==> src/rtl/register_file_sb_pkg.sv <==
// rf_pkg: shared constants and address-width helper for the register file
package rf_pkg;
    localparam int ZERO_IDX = 0;
    localparam logic RST_BIT = 1'b0;
    function automatic int addr_w(input int n);
        return (n < 2) ? 1 : $clog2(n);
    endfunction
endpackage

==> src/rtl/register_file_sb_if.sv <==
// register_file_sb_if: decode/writeback bus of the scoreboarded register file
interface register_file_sb_if
    import rf_pkg::*;
#(
    parameter int DATA_W = 16,
    parameter int NUM_REGS = 4
);
    localparam int ADDR_W = addr_w(NUM_REGS);
    logic [ADDR_W-1:0] RR1, RR2, WR, ResvReg;
    logic [DATA_W-1:0] RD1, RD2, WD;
    logic RegWrite, ResvEn, Busy1, Busy2, Stall;
    modport master(
        output RR1, RR2, RegWrite, WR, WD, ResvEn, ResvReg,
        input RD1, RD2, Busy1, Busy2, Stall
    );
    modport slave(
        input RR1, RR2, RegWrite, WR, WD, ResvEn, ResvReg,
        output RD1, RD2, Busy1, Busy2, Stall
    );
endinterface

==> src/rtl/register_file_sb_scoreboard.sv <==
// rf_scoreboard: per-register pending-write bits and read-hazard flags
module rf_scoreboard
    import rf_pkg::*;
#(
    parameter int NUM_REGS = 4,
    parameter bit ZERO_REG = 1'b1,
    localparam int ADDR_W = addr_w(NUM_REGS)
) (
    input  logic              clock,
    input  logic              reset_n,
    input  logic [ADDR_W-1:0] rr1,
    input  logic [ADDR_W-1:0] rr2,
    input  logic              reg_write,
    input  logic [ADDR_W-1:0] wr,
    input  logic              resv_en,
    input  logic [ADDR_W-1:0] resv_reg,
    output logic              busy1,
    output logic              busy2,
    output logic              stall
);
    logic [NUM_REGS-1:0] pending, pending_nxt;
    // a new reservation beats a same-cycle writeback; a hardwired zero reg is never pending
    always_comb begin
        pending_nxt = '0;
        for (int r = 0; r < NUM_REGS; r++)
            pending_nxt[r] = (ZERO_REG && r == ZERO_IDX) ? 1'b0 :
                             (resv_en && resv_reg == ADDR_W'(r)) |
                             (pending[r] & ~(reg_write && wr == ADDR_W'(r)));
    end
    // pending bits register
    always_ff @(posedge clock) begin
        if (!reset_n) pending <= '0;
        else pending <= pending_nxt;
    end
    // a writeback this cycle resolves the hazard through the read bypass
    always_comb begin
        busy1 = pending[rr1] && !(reg_write && wr == rr1);
        busy2 = pending[rr2] && !(reg_write && wr == rr2);
        stall = busy1 | busy2;
    end
endmodule

==> src/rtl/register_file_sb.sv <==
// register_file_sb: 2R/1W register file with write bypass and pending-write scoreboard
module register_file_sb
    import rf_pkg::*;
#(
    parameter int DATA_W = 16,
    parameter int NUM_REGS = 4,
    parameter bit ZERO_REG = 1'b1,
    localparam int ADDR_W = addr_w(NUM_REGS)
) (
    input logic clock,
    input logic reset_n,
    register_file_sb_if.slave bus
);
    logic [DATA_W-1:0] regs [NUM_REGS];
    logic we;
    assign we = bus.RegWrite && !(ZERO_REG && bus.WR == ADDR_W'(ZERO_IDX));
    // storage: reset clears every register, otherwise one write per cycle
    always_ff @(posedge clock) begin
        if (!reset_n) begin
            for (int i = 0; i < NUM_REGS; i++) regs[i] <= {DATA_W{RST_BIT}};
        end else if (we) begin
            regs[bus.WR] <= bus.WD;
        end
    end
    // read muxes: hardwired zero first, then same-cycle write bypass, then storage
    always_comb begin
        bus.RD1 = (ZERO_REG && bus.RR1 == ADDR_W'(ZERO_IDX)) ? '0 :
                  (we && bus.WR == bus.RR1) ? bus.WD : regs[bus.RR1];
        bus.RD2 = (ZERO_REG && bus.RR2 == ADDR_W'(ZERO_IDX)) ? '0 :
                  (we && bus.WR == bus.RR2) ? bus.WD : regs[bus.RR2];
    end
    rf_scoreboard #(.NUM_REGS(NUM_REGS), .ZERO_REG(ZERO_REG)) u_sb (
        .clock(clock),
        .reset_n(reset_n),
        .rr1(bus.RR1),
        .rr2(bus.RR2),
        .reg_write(bus.RegWrite),
        .wr(bus.WR),
        .resv_en(bus.ResvEn),
        .resv_reg(bus.ResvReg),
        .busy1(bus.Busy1),
        .busy2(bus.Busy2),
        .stall(bus.Stall)
    );
endmodule
==> src/flat_wrapper.sv <==
// flat-port wrapper written by rule: the top's interface ports become plain ports
module register_file_sb_flat import rf_pkg::*;
#(
    parameter int DATA_W = 16,
    parameter int NUM_REGS = 4,
    parameter bit ZERO_REG = 1'b1,
    localparam int ADDR_W = addr_w(NUM_REGS)
)
  (clock, reset_n, bus_RR1, bus_RR2, bus_RegWrite, bus_WR, bus_WD, bus_ResvEn, bus_ResvReg, bus_RD1, bus_RD2, bus_Busy1, bus_Busy2, bus_Stall);
  register_file_sb_if #(.DATA_W(DATA_W), .NUM_REGS(NUM_REGS)) bus_i ();
  input logic clock;
  input logic reset_n;
  input wire logic [$bits(bus_i.RR1)-1:0] bus_RR1;
  input wire logic [$bits(bus_i.RR2)-1:0] bus_RR2;
  input wire logic [$bits(bus_i.RegWrite)-1:0] bus_RegWrite;
  input wire logic [$bits(bus_i.WR)-1:0] bus_WR;
  input wire logic [$bits(bus_i.WD)-1:0] bus_WD;
  input wire logic [$bits(bus_i.ResvEn)-1:0] bus_ResvEn;
  input wire logic [$bits(bus_i.ResvReg)-1:0] bus_ResvReg;
  output wire logic [$bits(bus_i.RD1)-1:0] bus_RD1;
  output wire logic [$bits(bus_i.RD2)-1:0] bus_RD2;
  output wire logic [$bits(bus_i.Busy1)-1:0] bus_Busy1;
  output wire logic [$bits(bus_i.Busy2)-1:0] bus_Busy2;
  output wire logic [$bits(bus_i.Stall)-1:0] bus_Stall;
  assign bus_i.RR1 = bus_RR1;
  assign bus_i.RR2 = bus_RR2;
  assign bus_i.RegWrite = bus_RegWrite;
  assign bus_i.WR = bus_WR;
  assign bus_i.WD = bus_WD;
  assign bus_i.ResvEn = bus_ResvEn;
  assign bus_i.ResvReg = bus_ResvReg;
  assign bus_RD1 = bus_i.RD1;
  assign bus_RD2 = bus_i.RD2;
  assign bus_Busy1 = bus_i.Busy1;
  assign bus_Busy2 = bus_i.Busy2;
  assign bus_Stall = bus_i.Stall;
  register_file_sb #(.DATA_W(DATA_W), .NUM_REGS(NUM_REGS), .ZERO_REG(ZERO_REG)) u_core (.clock(clock), .reset_n(reset_n), .bus(bus_i));
endmodule
==> config.mk <==
export PLATFORM = asap7
export DESIGN_NAME = register_file_sb_flat
export DESIGN_NICKNAME = d
export VERILOG_FILES = /design/src/rtl/register_file_sb_pkg.sv /design/src/rtl/register_file_sb_if.sv /design/src/rtl/register_file_sb_scoreboard.sv /design/src/rtl/register_file_sb.sv /design/src/flat_wrapper.sv
export SDC_FILE = /design/constraint.sdc
export NUM_CORES = 1
export LEC_CHECK = 0
export BUFFER_PORTS_ARGS = -buffer_cell BUFx2_ASAP7_75t_R
export CORE_UTILIZATION = 40
export CORNER = TC
export DETAILED_ROUTE_END_ITERATION = 6
export GPL_TIMING_DRIVEN = 0
export PLACE_DENSITY_LB_ADDON = 0.1
export SETUP_SLACK_MARGIN = 40.0
export SLEW_MARGIN = 20
export SYNTH_ARGS = -nofsm -noshare
export SYNTH_HDL_FRONTEND = slang
export SYNTH_HIERARCHICAL = 1
export SYNTH_MINIMUM_KEEP_SIZE = 0
export SYNTH_SLANG_ARGS = --single-unit
==> constraint.sdc <==
# times in ps, capacitances in fF
create_clock -name clock -period 260 [get_ports clock]
set_clock_uncertainty 5 [all_clocks]
set_input_delay 39 -clock clock [delete_from_list [all_inputs] [get_ports clock]]
set_output_delay 39 -clock clock [all_outputs]
set_load 5 [all_outputs]
==> results of run 1 <==
[per-stage QoR]
step | setup TNS, ps | area [um^2]
global route | -1405 | 64.4
finish | -1155 | 64.4
CTS | -1094 | 63.8
floorplan | 0 | 50.3
detailed placement | -1784 | 57.1
global placement | -1821 | 57.1
[sequential cells by signal, indices dropped and copies added (netlist names)]
| register | flops |
|---|---|
| u_core/u_sb/pending | 3 |
| u_core/regs | 48 |
[per-layer routing]
metal  GRT usage  vias up  share of wire
M7             0        -              0
M6             0        0              0
M5        0.0221        0          0.023
M4        0.0249       34           0.10
M3         0.199      336           0.47
M2         0.240     2456           0.40
M1             -     1759              -
[cells in the mapped netlist]
master / count / area share
INVx1: 62 / 0.055
INVx2: 1 / 0.0012
OR4x2: 6 / 0.014
AND5x2: 1 / 0.0059
AND2x2: 3 / 0.0053
OR2x6: 1 / 0.0035
OR2x2: 1 / 0.0018
BUFx3: 9 / 0.016
OA21x2: 37 / 0.076
NOR2x1: 2 / 0.0035
AND3x1: 53 / 0.093
BUFx2: 20 / 0.029
AO21x1: 65 / 0.11
AO211x2: 1 / 0.0047
NAND2x1: 36 / 0.063
OR3x1: 7 / 0.012
BUFx6f: 4 / 0.012
AO32x1: 2 / 0.0047
DFFHQNx1: 51 / 0.30
XOR2x2: 4 / 0.013
OA211x2: 34 / 0.080
NAND2x2: 1 / 0.0029
AO22x1: 16 / 0.042
AND4x1: 2 / 0.0041
OR4x1: 11 / 0.023
AND4x2: 4 / 0.0094
AOI221x1: 1 / 0.0041
NOR2x2: 1 / 0.0029
XNOR2x1: 1 / 0.0035
[how the worst min path moves through the flow]
| stage | from | endpoint | cells past startpoint |
|---|---|---|---|
| floorplan | reset_n | u_core/u_sb/pending[2] | 1 |
| global placement | reset_n | u_core/u_sb/pending[3] | 2 |
| detailed placement | reset_n | u_core/u_sb/pending[2] | 2 |
| CTS | bus_WD[14] | u_core/regs[1][14] | 2 |
| global route | bus_WD[14] | u_core/regs[2][14] | 2 |
| finish | bus_WD[14] | u_core/regs[2][14] | 2 |
[cell families after synthesis]
logic type	count (synthesis)
AOI/OAI and AO/OA	156
xor gates and xnor gates	5
buffers and inverters	96
and+or+nand+nor	129
DFF	51
[worst reg2reg max path: stages, from the launching register on]
cell	delay (ps)
DFFHQNx1	67
BUFx3	27
NOR2x1	10
OA21x2	20
[power breakdown]
group / internal (uW) / switching [uW] / leakage [uW]
sequential: 242 / 4.44 / 0.0113
combinational: 108 / 102 / 0.0555
clock: 42.2 / 80.3 / 0.000819
[timing repair]
| action | in CTS | in global routing |
|---|---|---|
| gates cloned | 1 | 1 |
| resized for setup | 129 | 0 |
| hold buffers | 17 | 1 |
| setup buffers | 18 | 5 |
| pin swaps | 44 | 27 |
| setup endpoints to repair | 35 | 35 |
| endpoints found under the hold margin | 49 | 1 |
[area by class of cell]
cell class	instances	area (um^2)
plain buffers	33	3.65
clock buffers	6	0.583
clock inverters	2	0.146
fillers	681	55.1
inverters	63	2.87
multi-input cells	290	29.2
flip-flops and latches	51	14.9
well taps	80	2.33
repair buffers	105	10.7
==> out/metrics.cfg, run 1 <==
[cts]
clkTransAtPathRegs_ps = 31
clock_latency_ps = 60
cts_root_buffer = BUFx4
cts_htree_levels = 2
cts_tree = done
numClockSinks = 51
cts_made_buffers = 5
ctsLongestPathBuffers = 2

[floorplan]
start_util = 0.415
die_width_um = 13.1
core-area_um2 = 120
dieArea_um2 = 173
die_h_um = 13.1
io_pins = 63
row_count = 40

[timing]
timing.final.ws_setup_ps = -45.0
whs_ps = 2.98
period_share = 1.17
maxSlewHeadroom = 0.809
hold_violations = 0
fmaxAchievable_mhz = 3280
rsz0062_at_grt = true
drv_slew = 0
worst_pin_slew_ps = 61.0
setup_viol = 35
fin_crit_ps = 305

[logic_synthesis]
ys_types = 29
synthAdderAreaFrac = 0
synth_seq_area_share = 0.299
synth_xor_area_frac = 0.0164
synth_compound_area_frac = 0.326
synthCells = 437
yosys.area_share.simple = 0.245
synth_area_per_cell_um2 = 0.114
synth_comb_area_leader = compound AO/OA/AOI/OAI gates
yosysWarnings = 34
syn_nets = 465
yosys_register_bits = 51
synth.cell_area_um2 = 49.7

[grt]
grt_util_all_layers = 0.100
grt_max_degree = 16
grt_overflow = 0
grt_pass1_wl_um = 2200
first_global_vias = 4136

[drt]
dr_wl_m4_um = 152
wl_um = 1460
drtPass1Iterations = 4
routed-via-count = 4585
wl_m3_um = 690
route.detailed.wl_per_inst_um = 2.32
drtIter0Drc = 107
drc = 0
vias_per_cell = 7.28
drtAntennaViolNets = 0
routedLengthm2_um = 586

[pwr]
p_leak_uw = 0.0676
power.density_mw_per_mm2 = 8980
p_total_uw = 578
max-vdd-ir-drop_mv = 4.28

[worst_setup_path]
worstReg2RegEnd = u_core/u_sb/pending[3]
crit_chain = BUFx3 -> NAND2x1 -> OA211x2 -> AO21x1 -> OA21x2 -> BUFx6f
crit_path_top_delay_cell = DFFHQNx1
worst-path-max-fanout = 3
crit_required_ps = 216
startpoint = u_core/regs[3][10]
crit_type = flop to output pin
reg2reg_depth = 3
cp_top_family = compound AO/OA/AOI/OAI gates
cpPeakStageDelay_ps = 66
path_depth = 6
timing.rr.start = u_core/u_sb/pending[3]
startpoint_type = flop
endpoint_kind = output pin
r2r_setup_slack_ps = 124
cp_data_arrival_time_ps = 261
critPathBufInv = 2
crit_end = bus_RD2[10]

[placement]
dp_slack_ps = -70.2
dp_hpwl_um = 959
dpl.cell_count = 579
port-buffer-count = 62
globalplace.congestion = 0.567

[finish]
fin_nets = 577
mostFrequentLayoutCells = AO21x1 (65), INVx1 (60), BUFx2 (55), AND3x1 (53), DFFHQNx1 (51)
stdcell_count = 630
fin_util = 0.539
area_growth_pct = 29.7
insertedDiodeCount = 0
drive_gt1_frac = 0.444
final_common_cell = AO21x1

[hold_path]
hp-class = primary input to flop

[run_status]
outcome = finished, violations left
violations = setup timing

[run]
drv_cap = 0

Power figures use the tool's default switching activity.
==> run 2, diff against run 1 <==
CORE_ASPECT_RATIO = 1.25   (was unset)
CTS_CLUSTER_DIAMETER = 5   (was unset)
==> out/metrics.cfg, run 2 (synthesis results as in run 1) <==
[pwr]
power.density_mw_per_mm2 = 8800
p_leak_uw = 0.0683
max-vdd-ir-drop_mv = 3.57
p_total_uw = 573

[placement]
dpl.cell_count = 589
dp_hpwl_um = 972
globalplace.congestion = 0.576
port-buffer-count = 62

[cts]
numClockSinks = 51
clkTransAtPathRegs_ps = 28
ctsLongestPathBuffers = 2
cts_htree_levels = 2
cts_root_buffer = BUFx4
clock_latency_ps = 60
cts_tree = done
cts_made_buffers = 5

[finish]
drive_gt1_frac = 0.447
regArea_um2 = 14.9
fin_nets = 580
fin_util = 0.539
mostFrequentLayoutCells = AO21x1 (65), INVx1 (60), BUFx2 (58), AND3x1 (53), DFFHQNx1 (51)
final_common_cell = AO21x1
insertedDiodeCount = 0
multi_input_area_um2 = 29.3
stdcell_count = 642
largest_reg_flops = 48
regMostFlops = u_core/regs
reg_top3 = u_core/regs (48), u_core/u_sb/pending (3)
fillers = 739
area_growth_pct = 31.0

[timing]
period_share = 1.18
timing.final.ws_setup_ps = -46.9
fin_crit_ps = 307
whs_ps = 11.6
setup_tns_ps = -1083
setup_viol = 35
rsz0062_at_grt = true
hold_violations = 0
drv_slew = 0
maxSlewHeadroom = 0.813
worst_pin_slew_ps = 59.7
fmaxAchievable_mhz = 3260

[floorplan]
row_count = 45
core-area_um2 = 121
die_h_um = 14.5
die_width_um = 12.0
start_util = 0.411
io_pins = 63
dieArea_um2 = 173

[drt]
drtAntennaViolNets = 0
routed-via-count = 4582
route.detailed.wl_per_inst_um = 2.31
drc = 0
routedLengthm2_um = 539
wl_m3_um = 772
drtPass1Iterations = 4
vias_per_cell = 7.14
drtIter0Drc = 95
wl_um = 1480
dr_wl_m4_um = 132

[run]
drv_cap = 0

[worst_setup_path]
crit_required_ps = 216
startpoint_type = flop
worst-path-max-fanout = 3
crit_type = flop to output pin
endpoint_kind = output pin
cp_data_arrival_time_ps = 263

[grt]
grt_util_all_layers = 0.105
grt_overflow = 0
first_global_vias = 4217
grt_max_degree = 15
grt_pass1_wl_um = 2200

[run_status]
violations = setup timing
outcome = finished, violations left

[hold_path]
hp-class = primary input to flop

-- run 2: cell count changes in the layout (fill, tap and decap cells not counted), sizes merged --
cell | previous run | this run
BUF | 144 | 147
INV | 65 | 64
-- run 2: repair_timing --
action,CTS,global route
pin swaps,37,15
hold buffers,16,3
hold endpoints to repair,43,4
setup endpoints to repair,35,39
resized for setup,132,1
setup buffers,18,7
gates cloned,2,0
-- run 2: critical path, stage by stage, from the launching register on --
cell      delay, ps
DFFHQNx1         68
BUFx3            25
NAND2x1           7
OA211x2          35
AO21x1           23
OA21x2           25
BUFx6f           20
-- run 2: power by group --
group	total, uW	switching (uW)	internal, uW	leakage, uW
combinational	211	102	109	0.0563
clock	115	73.9	40.6	0.000742
sequential	247	4.71	242	0.0113
total	573	181	392	0.0683
-- run 2: worst paths after layout --
kind / depth (start not counted) / startpoint / endpoint / slack (ps)
worst min-delay path: 3 / reset_n / u_core/u_sb/pending[3] / 12
worst max register to register: 4 / u_core/regs[3][15] / u_core/regs[3][15] / 111
worst max-delay path: 6 / u_core/regs[3][10] / bus_RD2[10] / -47
worst min register to register: 2 / u_core/regs[3][14] / u_core/regs[3][14] / 69
-- run 2: layout make-up --
cell class | instances | share of cell area
clock inverters | 1 | 0.00112
multi-input cells | 290 | 0.450
plain buffers | 33 | 0.0551
clock buffers | 6 | 0.00896
inverters | 63 | 0.0441
repair buffers | 108 | 0.171
flip-flops and latches | 51 | 0.229
well taps | 90 | 0.0403
-- run 2: per-stage QoR --
stage	worst slack [ps]	instance area [um^2]
2_1_floorplan	12.3	50.3
3_3_place_gp	-67.9	57.4
3_5_place_dp	-67.7	57.4
4_1_cts	-47.2	64.2
5_1_grt	-53.1	65.1
6_report	-46.9	65.1
-- run 2: routing by layer --
metal / global-route usage / part of all wire
M2: 0.224 / 0.36
M3: 0.230 / 0.52
M4: 0.0226 / 0.089
M5: 0.0252 / 0.026
M6: 0 / 0
M7: 0 / 0
==> run 3, diff against run 2 <==
CTS_BUF_LIST = BUFx16f_ASAP7_75t_R   (was unset)
==> out/metrics.cfg, run 3 (synthesis results as in run 1) <==
[floorplan]
io_pins = 63
die_h_um = 14.5
row_count = 45
die_width_um = 12.0
dieArea_um2 = 173
start_util = 0.411
core-area_um2 = 121

[drt]
route.detailed.wl_per_inst_um = 2.35
wl_um = 1480
routed-via-count = 4536
drc = 0
drtIter0Drc = 121
drtPass1Iterations = 2
drtAntennaViolNets = 0
vias_per_cell = 7.18

[finish]
fin_nets = 570
stdcell_count = 632
largest_reg_flops = 48
mostFrequentLayoutCells = AO21x1 (65), INVx1 (59), AND3x1 (53), DFFHQNx1 (51), BUFx6f (49)
area_growth_pct = 34.8
insertedDiodeCount = 0
reg_top3 = u_core/regs (48), u_core/u_sb/pending (3)
final_common_cell = AO21x1
fin_util = 0.554
drive_gt1_frac = 0.439
regMostFlops = u_core/regs
finish.instance_area_um2 = 66.9

[cts]
cts_hold_buf = 0
clkTransAtPathRegs_ps = 12
cts_root_buffer = BUFx16f
numClockSinks = 51
clock_latency_ps = 42
cts_made_buffers = 5
ctsLongestPathBuffers = 2
cts_tree = done
cts_htree_levels = 2

[grt]
grt_max_degree = 15
grt_util_all_layers = 0.105
grt_overflow = 0
grt_pass1_wl_um = 2200
first_global_vias = 4189

[timing]
fmaxAchievable_mhz = 3510
maxSlewHeadroom = 0.810
hold_violations = 0
rsz0062_at_grt = true
setup_tns_ps = -503
fin_crit_ps = 285
drv_slew = 0
worst_pin_slew_ps = 60.8
period_share = 1.10
timing.final.ws_setup_ps = -25.1
setup_viol = 34

[worst_setup_path]
startpoint_type = flop
crit_path_top_delay_cell = DFFHQNx1
cp_top_family = compound AO/OA/AOI/OAI gates
critPathBufInv = 2
crit_type = flop to output pin
crit_chain = BUFx3 -> NAND2x1 -> OA211x2 -> AO21x1 -> OA21x2 -> BUFx6f
cpPeakStageDelay_ps = 63
cp_data_arrival_time_ps = 241
endpoint_kind = output pin
worst-path-max-fanout = 3
crit_required_ps = 216

[placement]
dpl.cell_count = 589
globalplace.congestion = 0.576
placed_area_um2 = 57.4
port-buffer-count = 62
dp_hpwl_um = 972

[pwr]
max-vdd-ir-drop_mv = 4.68
power.density_mw_per_mm2 = 10300
p_leak_uw = 0.0723

[hold_path]
hp-class = primary input to flop

[run_status]
outcome = finished, violations left
violations = setup timing

[run]
drv_cap = 0

run 3: changes by cell type in the layout (fill, tap and decap cells not counted), sizes merged:
cell	previous run	this run
INV	64	65
BUF	147	136
run 3: power breakdown:
part | switching [uW] | total (uW) | internal [uW]
Sequential | 4.69 | 251 | 246
Combinational | 103 | 216 | 113
Clock | 88.3 | 223 | 135
Total | 196 | 691 | 495
run 3: layout make-up:
type                    instances  area (um^2)
flip-flops and latches         51         14.9
clock inverters                 2        0.117
inverters                      63         2.92
well taps                      90         2.62
multi-input cells             290         29.4
fillers                       717         53.8
plain buffers                  33         4.05
clock buffers                   5         1.60
repair buffers                 98         11.4
run 3: worst paths after layout:
kind / to / slack, ps / cells after the start / start
min reg2reg: u_core/regs[3][14] / 70 / 2 / u_core/regs[3][14]
max: bus_RD2[10] / -25 / 6 / u_core/regs[3][10]
max reg2reg: u_core/regs[3][15] / 113 / 4 / u_core/regs[3][15]
min: u_core/u_sb/pending[3] / 16 / 2 / reset_n
run 3: layer usage:
| layer | routed length [um] | GRT usage | part of all wire |
|---|---|---|---|
| M3 | 774 | 0.232 | 0.52 |
| M4 | 136 | 0.0226 | 0.092 |
| M7 | 0 | 0 | 0 |
| M6 | 0 | 0 | 0 |
| M2 | 531 | 0.222 | 0.36 |
| M5 | 39 | 0.0266 | 0.026 |
run 3: repair_timing:
| action | 4_1_cts | 5_1_grt |
|---|---|---|
| resized for setup | 156 | 7 |
| setup buffers | 28 | 6 |
| pin swaps | 16 | 25 |
| setup endpoints to repair | 35 | 45 |
| cloned | 2 | 0 |
run 3: worst register-to-register path: cells and delay by family, from the launching register on:
kind	cells	stage delay (ps)
AO/OA/AOI/OAI	1	21
buffers and inverters	3	49
flip-flops	1	61
run 3: through the flow:
stage                     total power (uW)  setup WS (ps)  hold WS, ps
after floorplan                        382           12.3         37.1
after CTS                              689          -25.1         14.9
after detailed placement               428          -67.7         60.5
after global placement                 427          -67.9         60.2
final                                  691          -25.1         15.9
after global routing                   706          -31.4         15.0
